`config.mk`:
```
export PLATFORM = asap7
export DESIGN_NAME = riscv_instr_enc
export DESIGN_NICKNAME = d
export VERILOG_FILES = /design/src/rtl/riscv_instr_enc.sv
export SDC_FILE = /design/constraint.sdc
export NUM_CORES = 1
export LEC_CHECK = 0
export ABC_AREA = 1
export BUFFER_PORTS_ARGS = -buffer_cell BUFx2_ASAP7_75t_R
export CAP_MARGIN = 25
export CORE_ASPECT_RATIO = 0.6
export CORE_MARGIN = 0.75
export CORE_UTILIZATION = 53
export CORNER = BC
export DETAILED_ROUTE_END_ITERATION = 10
export PLACE_DENSITY_LB_ADDON = 0.1
export SETUP_SLACK_MARGIN = 20.0
export SLEW_MARGIN = 40
export SYNTH_ARGS = -nofsm -noshare
export SYNTH_HDL_FRONTEND = slang
export SYNTH_SLANG_ARGS = --single-unit
```
`constraint.sdc`:
```
# times in ps, capacitances in fF
create_clock -name clk -period 240 [get_ports clk]
set_input_delay 48 -clock clk [delete_from_list [all_inputs] [get_ports clk]]
set_output_delay 48 -clock clk [all_outputs]
set_load 1 [all_outputs]
```
`src/rtl/riscv_instr_enc.sv`:
```
`default_nettype none
// ============================================================================
// Module   : riscv_instr_enc
// Purpose  : Two-stage valid/ready encoder that assembles a 32-bit RV32I
//            instruction word from opcode, funct, register and immediate
//            fields. The immediate in req_imm follows the core's decode
//            convention (B/J carry offset>>1, U carries bits [31:12]), so this
//            block is the exact inverse of the core's immediate decode.
// Ports    : clk, rst              - clock, synchronous active-high reset
//            req_valid/req_ready   - request handshake
//            req_opcode..req_imm   - instruction fields (req_imm sign-extended)
//            rsp_valid/rsp_ready   - response handshake
//            rsp_instr, rsp_err    - encoded word and error flag
//            err_cnt               - saturating count of delivered errors
// Config   : RISCV_INSTR_ENC_RANGE_CHECK_EN - when defined, out-of-range
//            immediates also raise rsp_err (word still emitted, truncated).
// Revision : 1.0 - initial release
// ============================================================================
module riscv_instr_enc #(
  parameter int IBUS_DATA_WIDTH = 32,
  parameter int DBUS_DATA_WIDTH = 64
) (
  input  logic                       clk,
  input  logic                       rst,
  input  logic                       req_valid,
  output logic                       req_ready,
  input  logic [6:0]                 req_opcode,
  input  logic [2:0]                 req_funct3,
  input  logic [6:0]                 req_funct7,
  input  logic [4:0]                 req_rd,
  input  logic [4:0]                 req_rs1,
  input  logic [4:0]                 req_rs2,
  input  logic [DBUS_DATA_WIDTH-1:0] req_imm,
  output logic                       rsp_valid,
  input  logic                       rsp_ready,
  output logic [IBUS_DATA_WIDTH-1:0] rsp_instr,
  output logic                       rsp_err,
  output logic [15:0]                err_cnt
);

  localparam logic [6:0] OPC_OP     = 7'b0110011;
  localparam logic [6:0] OPC_OP_IMM = 7'b0010011;
  localparam logic [6:0] OPC_LOAD   = 7'b0000011;
  localparam logic [6:0] OPC_JALR   = 7'b1100111;
  localparam logic [6:0] OPC_STORE  = 7'b0100011;
  localparam logic [6:0] OPC_BRANCH = 7'b1100011;
  localparam logic [6:0] OPC_LUI    = 7'b0110111;
  localparam logic [6:0] OPC_AUIPC  = 7'b0010111;
  localparam logic [6:0] OPC_JAL    = 7'b1101111;
  localparam logic [15:0] ERR_CNT_MAX = 16'hFFFF;

  typedef enum logic [2:0] {
    FMT_R   = 3'd0,
    FMT_I   = 3'd1,
    FMT_S   = 3'd2,
    FMT_B   = 3'd3,
    FMT_U   = 3'd4,
    FMT_J   = 3'd5,
    FMT_ILL = 3'd6
  } fmt_e;

  // --------------------------------------------------------------------------
  // Encoding of the incoming request (result is registered into E1)
  // --------------------------------------------------------------------------
  fmt_e                       fmt;
  logic                       is_shift;
  logic [IBUS_DATA_WIDTH-1:0] enc_instr;
  logic                       enc_err;

  // funct3 001 (SLLI) and 101 (SRLI/SRAI) share bits [1:0] = 01
  assign is_shift = (req_opcode == OPC_OP_IMM) && (req_funct3[1:0] == 2'b01);

  always_comb begin
    fmt = FMT_ILL;
    case (req_opcode)
      OPC_OP:                          fmt = FMT_R;
      OPC_OP_IMM, OPC_LOAD, OPC_JALR:  fmt = FMT_I;
      OPC_STORE:                       fmt = FMT_S;
      OPC_BRANCH:                      fmt = FMT_B;
      OPC_LUI, OPC_AUIPC:              fmt = FMT_U;
      OPC_JAL:                         fmt = FMT_J;
      default:                         fmt = FMT_ILL;
    endcase
  end

  always_comb begin
    enc_instr = '0;
    case (fmt)
      FMT_R: enc_instr = {req_funct7, req_rs2, req_rs1, req_funct3, req_rd, req_opcode};
      FMT_I: begin
        if (is_shift) begin
          enc_instr = {req_funct7, req_imm[4:0], req_rs1, req_funct3, req_rd, req_opcode};
        end else begin
          enc_instr = {req_imm[11:0], req_rs1, req_funct3, req_rd, req_opcode};
        end
      end
      FMT_S: enc_instr = {req_imm[11:5], req_rs2, req_rs1, req_funct3, req_imm[4:0], req_opcode};
      // req_imm holds offset[12:1]; bit 11 of it is offset bit 12
      FMT_B: enc_instr = {req_imm[11], req_imm[9:4], req_rs2, req_rs1, req_funct3,
                          req_imm[3:0], req_imm[10], req_opcode};
      FMT_U: enc_instr = {req_imm[19:0], req_rd, req_opcode};
      // req_imm holds offset[20:1]
      FMT_J: enc_instr = {req_imm[19], req_imm[9:0], req_imm[10], req_imm[18:11],
                          req_rd, req_opcode};
      default: enc_instr = '0;
    endcase
  end

`ifdef RISCV_INSTR_ENC_RANGE_CHECK_EN
  logic fits12;
  logic fits20;
  logic shamt_ok;
  logic range_err;

  // A value fits N signed bits when every bit from N-1 upward equals the sign
  assign fits12   = (&req_imm[DBUS_DATA_WIDTH-1:11]) || !(|req_imm[DBUS_DATA_WIDTH-1:11]);
  assign fits20   = (&req_imm[DBUS_DATA_WIDTH-1:19]) || !(|req_imm[DBUS_DATA_WIDTH-1:19]);
  assign shamt_ok = !(|req_imm[DBUS_DATA_WIDTH-1:5]);

  always_comb begin
    range_err = 1'b0;
    case (fmt)
      FMT_I:        range_err = is_shift ? !shamt_ok : !fits12;
      FMT_S, FMT_B: range_err = !fits12;
      FMT_U, FMT_J: range_err = !fits20;
      default:      range_err = 1'b0;
    endcase
  end

  assign enc_err = (fmt == FMT_ILL) || range_err;
`else
  // Upper immediate bits only matter for range checking
  logic unused_imm_hi;
  assign unused_imm_hi = ^req_imm[DBUS_DATA_WIDTH-1:20];

  assign enc_err = (fmt == FMT_ILL);
`endif

  // --------------------------------------------------------------------------
  // Pipeline control and next state
  // --------------------------------------------------------------------------
  logic                       e1_valid_q, e1_valid_d;
  logic [IBUS_DATA_WIDTH-1:0] e1_instr_q, e1_instr_d;
  logic                       e1_err_q,   e1_err_d;
  logic                       rsp_valid_q, rsp_valid_d;
  logic [IBUS_DATA_WIDTH-1:0] rsp_instr_q, rsp_instr_d;
  logic                       rsp_err_q,   rsp_err_d;
  logic [15:0]                err_cnt_q,   err_cnt_d;

  logic e2_adv;
  logic e1_free;

  assign e2_adv  = !rsp_valid_q || rsp_ready;
  // E1 can take a new request when empty or when its content moves to E2
  assign e1_free = !e1_valid_q || e2_adv;
  assign req_ready = !rst && e1_free;

  always_comb begin
    e1_valid_d  = e1_valid_q;
    e1_instr_d  = e1_instr_q;
    e1_err_d    = e1_err_q;
    rsp_valid_d = rsp_valid_q;
    rsp_instr_d = rsp_instr_q;
    rsp_err_d   = rsp_err_q;
    err_cnt_d   = err_cnt_q;

    if (e1_free) begin
      e1_valid_d = req_valid;
      if (req_valid) begin
        e1_instr_d = enc_instr;
        e1_err_d   = enc_err;
      end
    end

    if (e2_adv) begin
      rsp_valid_d = e1_valid_q;
      if (e1_valid_q) begin
        rsp_instr_d = e1_instr_q;
        rsp_err_d   = e1_err_q;
      end
    end

    if (rsp_valid_q && rsp_ready && rsp_err_q && (err_cnt_q != ERR_CNT_MAX)) begin
      err_cnt_d = err_cnt_q + 16'd1;
    end
  end

  always_ff @(posedge clk) begin
    if (rst) begin
      e1_valid_q  <= 1'b0;
      e1_instr_q  <= '0;
      e1_err_q    <= 1'b0;
      rsp_valid_q <= 1'b0;
      rsp_instr_q <= '0;
      rsp_err_q   <= 1'b0;
      err_cnt_q   <= '0;
    end else begin
      e1_valid_q  <= e1_valid_d;
      e1_instr_q  <= e1_instr_d;
      e1_err_q    <= e1_err_d;
      rsp_valid_q <= rsp_valid_d;
      rsp_instr_q <= rsp_instr_d;
      rsp_err_q   <= rsp_err_d;
      err_cnt_q   <= err_cnt_d;
    end
  end

  assign rsp_valid = rsp_valid_q;
  assign rsp_instr = rsp_instr_q;
  assign rsp_err   = rsp_err_q;
  assign err_cnt   = err_cnt_q;

endmodule
`default_nettype wire

```
==> results of run 1 <==
-- metrics by stage --
stage / hold slack [ps] / power [mW] / worst slack [ps] / utilization [%] / cell area, sq um
final: 7.68 / 1.15 / 30.1 / 63.2 / 79.0
after global routing: 6.45 / 1.18 / 24.8 / 63.2 / 79.0
after CTS: 7.37 / 1.16 / 33.6 / 63.2 / 79.0
after detailed placement: 39.1 / 0.772 / 27.3 / 61.0 / 76.2
after global placement: 39.3 / 0.771 / 30.0 / 61.0 / 76.2
after floorplan: 37.6 / 0.707 / 50.8 / - / 66.9
-- cell usage after synthesis (all sizes together) --
| cell | count | share of area [%] |
|---|---|---|
| AND2 | 12 | 1.7 |
| AND3 | 3 | 0.39 |
| AND4 | 1 | 0.15 |
| AO21 | 30 | 3.9 |
| AOI21 | 56 | 9.8 |
| AOI211 | 1 | 0.26 |
| AOI22 | 6 | 1.3 |
| AOI221 | 11 | 3.4 |
| BUF | 26 | 2.9 |
| DFFHQN | 82 | 36 |
| INV | 114 | 7.8 |
| NAND2 | 70 | 9.8 |
| NAND3 | 6 | 2.0 |
| NOR2 | 40 | 5.8 |
| NOR3 | 2 | 0.48 |
| OA21 | 12 | 1.8 |
| OA211 | 32 | 5.6 |
| OAI21 | 33 | 5.8 |
| OR2 | 1 | 0.13 |
| OR3 | 2 | 0.26 |
| XOR2 | 4 | 0.96 |
-- power groups by stage --
stage	clock [mW]	sequential [mW]	combinational (mW)
floorplan	0	0.577	0.129
global placement	0	0.579	0.191
detailed placement	0	0.580	0.192
CTS	0.406	0.560	0.193
global route	0.421	0.561	0.203
finish	0.401	0.559	0.192
-- cell type report --
| type | instances | area (sq um) | share of cell area (%) |
|---|---|---|---|
| multi-input combinational | 322 | 35.9 | 45.5 |
| sequential | 82 | 23.9 | 30.3 |
| timing repair buffer | 121 | 9.33 | 11.8 |
| inverter | 114 | 5.21 | 6.59 |
| tap | 64 | 1.87 | 2.36 |
| clock buffer | 12 | 1.71 | 2.16 |
| clock inverter | 4 | 1.04 | 1.31 |
-- registers in the layout (all words and copies together), names as in the netlist --
signal and count:
e1_valid_q 1, rsp_instr 31, e1_err_q 1, rsp_valid 1, err_cnt 16, rsp_err 1
e1_instr_q 31
-- tightest hold or removal path, stage by stage --
cell	delay (ps)
BUFx2	11
OAI21x1	5
AOI21x1	6
-- layout by cell type, fill, tap and decap left out, types with 2 or more instances in the layout --
cell          Yosys  final
NOR2x1           33     33
OR3x1             2      2
INVx2             6      6
NOR2x2            7      7
OAI21x1          33     33
NAND2x2           8      9
BUFx3             3     10
AO21x1           30     30
OA211x2          32     32
AND2x4            2      2
BUFx4             0      9
AOI21x1          56     56
XOR2x2            4      4
BUFx6f            0      5
AOI221x1         11     11
DFFHQNx1         82     82
AND2x2           10     10
NAND3x2           3      3
AOI22x1           6      6
NAND2x1          62     61
OA21x2           12     12
NOR3x1            2      2
INVx1           104    104
INVx3             3      4
BUFx2            23    106
NAND3x1           3      3
AND3x1            3      3
CKINVDCx5p33      0      3
-- metal layers --
layer	vias to the layer above	global-route usage, %
M1	1961	-
M5	0	2.79
M6	0	0
M2	2568	28.2
M3	316	17.0
M4	66	3.70
M7	-	0
-- logic make-up after synthesis --
| kind of cell | Yosys count | synth area share [%] |
|---|---|---|
| simple gates | 137 | 20.9 |
| flops | 82 | 35.7 |
| compound gates | 181 | 31.8 |
| buf+inv | 140 | 10.7 |
| xor+xnor | 4 | 0.959 |
-- worst max path at each step --
stage,from,end,cells after the start
final,err_cnt[3]$_SDFFE_PP0P_,err_cnt[9]$_SDFFE_PP0P_,8
after global routing,err_cnt[2]$_SDFFE_PP0P_,err_cnt[9]$_SDFFE_PP0P_,8
after detailed placement,req_opcode[4],e1_instr_q[17]$_SDFFE_PP0P_,8
after floorplan,err_cnt[4]$_SDFFE_PP0P_,err_cnt[0]$_SDFFE_PP0P_,7
after CTS,err_cnt[2]$_SDFFE_PP0P_,err_cnt[9]$_SDFFE_PP0P_,8
after global placement,req_opcode[4],e1_instr_q[17]$_SDFFE_PP0P_,8
==> impl_metrics.csv, run 1 <==
group,metric,value,unit
setup_path,timing.reg2reg.worst_path_depth,8,
timing,clock_skew,3.26,ps
floorplan,initial_core_util,53.5,%
finish,stdcell_count,719,
placed_design,final_weighted_congestion_in_routability_driven_placement,0.613,
logic_synthesis,syn_inst,544,
min_path,worst_hold_path_type,"input pin to flop",
floorplan,die_h,10.2,um
timing,final_min_period_over_clock_period,87.5,%
placed_design,dp_cells,703,
min_path,min_path_cells,3,
clocking,cts-buffers-inserted,9,
timing,worstMarginPinSlew,84.9,ps
timing,timing.max_slew.rel_slack,73.5,%
clocking,post_cts.repair.setup_buffers,0,
logic_synthesis,synth_nets,644,
timing,final-max-slew-violation-count,0,
timing,max_clock_freq,4760,MHz
power,p_sw_share,28.2,%
global_routing,grt_max_degree,33,
detailed_routing,post_drt_wl_per_cell,1.89,um
power,sequentialPowerShare,48.5,%
setup_path,cp_num_buf_inv,1,
timing,period_needed,210,ps
setup_path,setup.worst_path.class,"flop to flop",
timing,setup_repair_after_global_routing_missed_its_margin,"false",
clocking,ctsHoldBuffers,0,
timing,totalNegativeSetupSlack,0,ps
clocking,cts.reportedPaths.clkPinSlew,21,ps
detailed_routing,m4_wire_length,152,um
detailed_routing,viasPerCell,6.83,
min_path,end_point_of_the_worst_hold_path,"e1_instr_q[27]$_SDFFE_PP0P_",
power,p_int,0.827,mW
clocking,cts_root_buf,"BUFx4",
setup_path,worstPathArrival,245,ps
power,power_density,14600,mW/mm^2
power,pwr-share-comb,16.7,%
placed_design,detailedPlacementHpwl,1.09,mm
power,power.share.clock,34.8,%
detailed_routing,drt_wl_total,1.36,mm
detailed_routing,drtIter0Drc,110,
setup_path,rr_startpoint,"err_cnt[3]$_SDFFE_PP0P_",
power,max-vdd-ir-drop,4.83,mV
floorplan,core,125,sq um
timing,finalSetupViolCount,0,
setup_path,crit_path_max_fo,5,
setup_path,critPathLaunchType,"flop",
power,cellLeakagePower,45.8,nW
detailed_routing,wirelength_m2,611,um
floorplan,die_ar,163,sq um
setup_path,critical_path.top_delay_family,"simple AND/OR/NAND/NOR gates",
setup_path,cell_type_with_the_highest_occurrence_count_on_the_critical_path,"AOI21x1",
logic_synthesis,ys_warn_count,1,
finish,fill_cells,722,
floorplan,die_width,16.0,um
clocking,max-clock-path-buffers,2,
finish,n_antenna_cell,0,
logic_synthesis,synth_area_per_cell,0.123,sq um
setup_path,max_stage_delay,54,ps
detailed_routing,remaining_drc_errors,0,
clocking,htree_num_levels,3,
logic_synthesis,synth.distinct_cells,29,
clocking,cts_sinks,82,
setup_path,critPathSlowestCell,"DFFHQNx1",
detailed_routing,m3_length,544,um
logic_synthesis,synth.ff_latch_count,82,
clocking,post_cts_resized,0,
global_routing,first_pass_grt_wire_length,2.16,mm
detailed_routing,drt_first_pass_iters,3,
placed_design,placement.io_buffers,106,
timing,hold_violations,0,
global_routing,track_usage,10.6,%
detailed_routing,detailroute.via_count,4911,
logic_synthesis,synth_sequential_area_ratio,35.7,%
flow_run,maxCapViolCount,0,
outcome,run_status,"completed",
min_path,holdCritStartpoint,"req_funct7[2]",
detailed_routing,highest_layer_used_for_signal_routing,"M5",
clocking,clk_latency,49,ps
finish,share_of_post_route_cells_with_drive_strength_above_1,34.7,%
setup_path,ff2ff_setup_slack,30,ps
setup_path,endpoint_kind,"flop",
power,net-switching-power,0.325,mW
finish,final_nets,750,
logic_synthesis,synth_cell_area,66.9,sq um
floorplan,floorplan.rows,32,
detailed_routing,post_drt_antenna_nets,0,
global_routing,number_of_global_route_vias_before_repair,4467,
setup_path,critical_path.cell_chain,"NOR2x2, NAND3x2, INVx3, NAND2x2, NOR2x1, AOI21x1, NAND2x1, AOI21x1",
setup_path,reg2reg_to,"err_cnt[9]$_SDFFE_PP0P_",
setup_path,required,276,ps
finish,flow.area_growth_from_synthesis,18.0,%
global_routing,global_route.overflow_total,0,
floorplan,ios,151,
clocking,clock_tree_from_tritoncts,"done",
No activity file was read; power rests on OpenSTA's default activity.
==> run 2: changes to the inputs <==
BUFFER_PORTS_ARGS = not set   (was -buffer_cell BUFx2_ASAP7_75t_R)
CORE_UTILIZATION = 55   (was 53)
DONT_BUFFER_PORTS = 1   (was not set)
==> run 2 against run 1 <==
Against the previous run:
- total power is 2.3% lower
- non-clock buffer count down 67
- maximum frequency grew 0.21%
- cell area shrank 6.8%
- sequential share of layout area rose by 2.2 points
- clock power grew 2%
- core utilization is 1.3 points lower
- die area is 3.2% lower
- combinational power fell by 18%
- critical endpoint is now e1_instr_q[24]$_SDFFE_PP0P_
==> impl_metrics.csv, run 2 (synthesis gave the netlist of run 1 again) <==
group,metric,value,unit
finish,mostFrequentLayoutCells,"INVx1 (103), DFFHQNx1 (82), NAND2x1 (61)",
finish,flow.area_growth_from_synthesis,9.93,%
timing,worstMarginPinSlew,77.4,ps
floorplan,die_ar,158,sq um
timing,clock_skew,3.26,ps
global_routing,number_of_global_route_vias_before_repair,4351,
timing,max_clock_freq,4770,MHz
setup_path,worstPathArrival,251,ps
setup_path,cell_type_with_the_highest_occurrence_count_on_the_critical_path,"BUFx6f",
clocking,max-clock-path-buffers,2,
clocking,cts_sinks,82,
min_path,holdCritStartpoint,"req_imm[13]",
clocking,cts-buffers-inserted,9,
finish,share_of_post_route_cells_with_drive_strength_above_1,27.4,%
finish,finish.utilization,61.9,%
setup_path,required,281,ps
setup_path,critical_path.top_delay_family,"buffers and inverters",
timing,final-max-slew-violation-count,0,
timing,period_needed,209,ps
placed_design,post-place-ws,24.6,ps
timing,totalNegativeSetupSlack,0,ps
clocking,post_cts.repair.setup_buffers,0,
placed_design,final_weighted_congestion_in_routability_driven_placement,0.627,
detailed_routing,remaining_drc_errors,0,
setup_path,crit_path_max_fo,27,
detailed_routing,post_drt_wl_per_cell,2.17,um
global_routing,global_route.overflow_total,0,
detailed_routing,detailroute.via_count,4727,
global_routing,m4_usage,5.58,%
outcome,run_status,"completed",
timing,hold_violations,0,
finish,final_nets,683,
clocking,cts.reportedPaths.clkPinSlew,22,ps
finish,seq_area,23.9,sq um
flow_run,maxCapViolCount,0,
finish,layout_commonest_cell,"INVx1",
power,max-vdd-ir-drop,5.90,mV
clocking,cts_root_buf,"BUFx4",
setup_path,endpoint_kind,"flop",
setup_path,setup.worst_path.class,"flop to flop",
clocking,clock_tree_from_tritoncts,"done",
global_routing,first_pass_grt_wire_length,2.20,mm
timing,finalSetupViolCount,0,
detailed_routing,drt_wl_total,1.41,mm
finish,multi_input_area,35.9,sq um
setup_path,setup.worst_path.start,"rsp_valid$_SDFFE_PP0P_",
floorplan,initial_core_util,56.3,%
floorplan,die_width,15.7,um
setup_path,critical_path.cell_chain,"NOR2x1, INVx1, OAI21x1, BUFx6f, BUFx6f, AO21x1, AOI21x1, BUFx2",
setup_path,cp_num_buf_inv,4,
setup_path,rr_startpoint,"rsp_valid$_SDFFE_PP0P_",
min_path,worst_hold_path_type,"input pin to flop",
setup_path,max_stage_delay,46,ps
finish,n_antenna_cell,0,
global_routing,grt_max_degree,28,
floorplan,ios,151,
timing,finalWorstSetupSlack,30.5,ps
detailed_routing,drtIter0Drc,75,
power,cellLeakagePower,42.3,nW
setup_path,critPathLaunchType,"flop",
detailed_routing,viasPerCell,7.27,
global_routing,grt_use_m2,28.5,%
timing,setup_repair_after_global_routing_missed_its_margin,"false",
placed_design,placement.io_buffers,0,
floorplan,die_h,10.0,um
power,power_density,15300,mW/mm^2
global_routing,routing_layer_with_the_top_usage_in_global_route,"M2",
power,power,1.13,mW
global_routing,m3_usage,17.7,%
placed_design,detailedPlacementHpwl,1.09,mm
timing,final_min_period_over_clock_period,87.3,%
detailed_routing,post_drt_antenna_nets,0,
global_routing,track_usage,11.2,%
clocking,clk_latency,49,ps
timing,timing.max_slew.rel_slack,75.8,%
finish,fill_cells,673,
floorplan,core,119,sq um
clocking,htree_num_levels,3,
setup_path,critPathSlowestCell,"DFFHQNx1",
detailed_routing,drt_first_pass_iters,4,
floorplan,floorplan.rows,31,
-- run 2: cell count changes in the layout (fill, tap and decap cells not counted) --
cell | before | now
INVx2 | 6 | 7
BUFx6f | 5 | 4
INVx6 | 0 | 1
INVx5 | 0 | 2
INVx3 | 4 | 3
BUFx2 | 106 | 43
CKINVDCx5p33 | 3 | 0
BUFx3 | 10 | 7
CKINVDCx6p67 | 0 | 1
INVx1 | 104 | 103
-- run 2: repair_timing --
item	CTS	global route
resized for setup	0	1
endpoints found under the hold margin	32	8
hold buffers	37	6
setup endpoints to repair	0	2
-- run 2: final timing paths --
kind	endpoint	slack [ps]	cells after the start
worst max-delay path	e1_instr_q[24]$_SDFFE_PP0P_	31	8
worst min-delay path	e1_instr_q[14]$_SDFFE_PP0P_	2	2
worst min register to register	err_cnt[10]$_SDFFE_PP0P_	39	1
worst max register to register	e1_instr_q[24]$_SDFFE_PP0P_	31	8
-- run 2: power breakdown --
group / internal [mW] / switching [mW]
registers: 0.542 / 0.0174
logic: 0.0702 / 0.0874
clock network: 0.199 / 0.210
-- run 2: layout make-up --
type | instances | share of cell area [%]
multi-input combinational | 322 | 48.8
inverter | 114 | 7.09
timing repair buffer | 54 | 5.89
sequential | 82 | 32.5
tap | 62 | 2.46
clock buffer | 12 | 2.32
clock inverter | 4 | 0.912
-- run 2: routing by layer --
| layer | vias to the layer above | wire, um |
|---|---|---|
| M1 | 1827 | - |
| M2 | 2495 | 599 |
| M3 | 330 | 547 |
| M4 | 75 | 195 |
| M5 | 0 | 70 |
| M6 | 0 | 0 |
| M7 | - | 0 |
-- run 2: stage by stage --
| stage | std cells | instance area [sq um] | hold slack [ps] |
|---|---|---|---|
| after floorplan | 544 | 66.9 | 37.6 |
| after global placement | 591 | 68.0 | 39.0 |
| after detailed placement | 591 | 68.0 | 39.4 |
| after CTS | 644 | 73.1 | 0.199 |
| after global routing | 650 | 73.6 | -0.0871 |
| final | 650 | 73.6 | 2.47 |
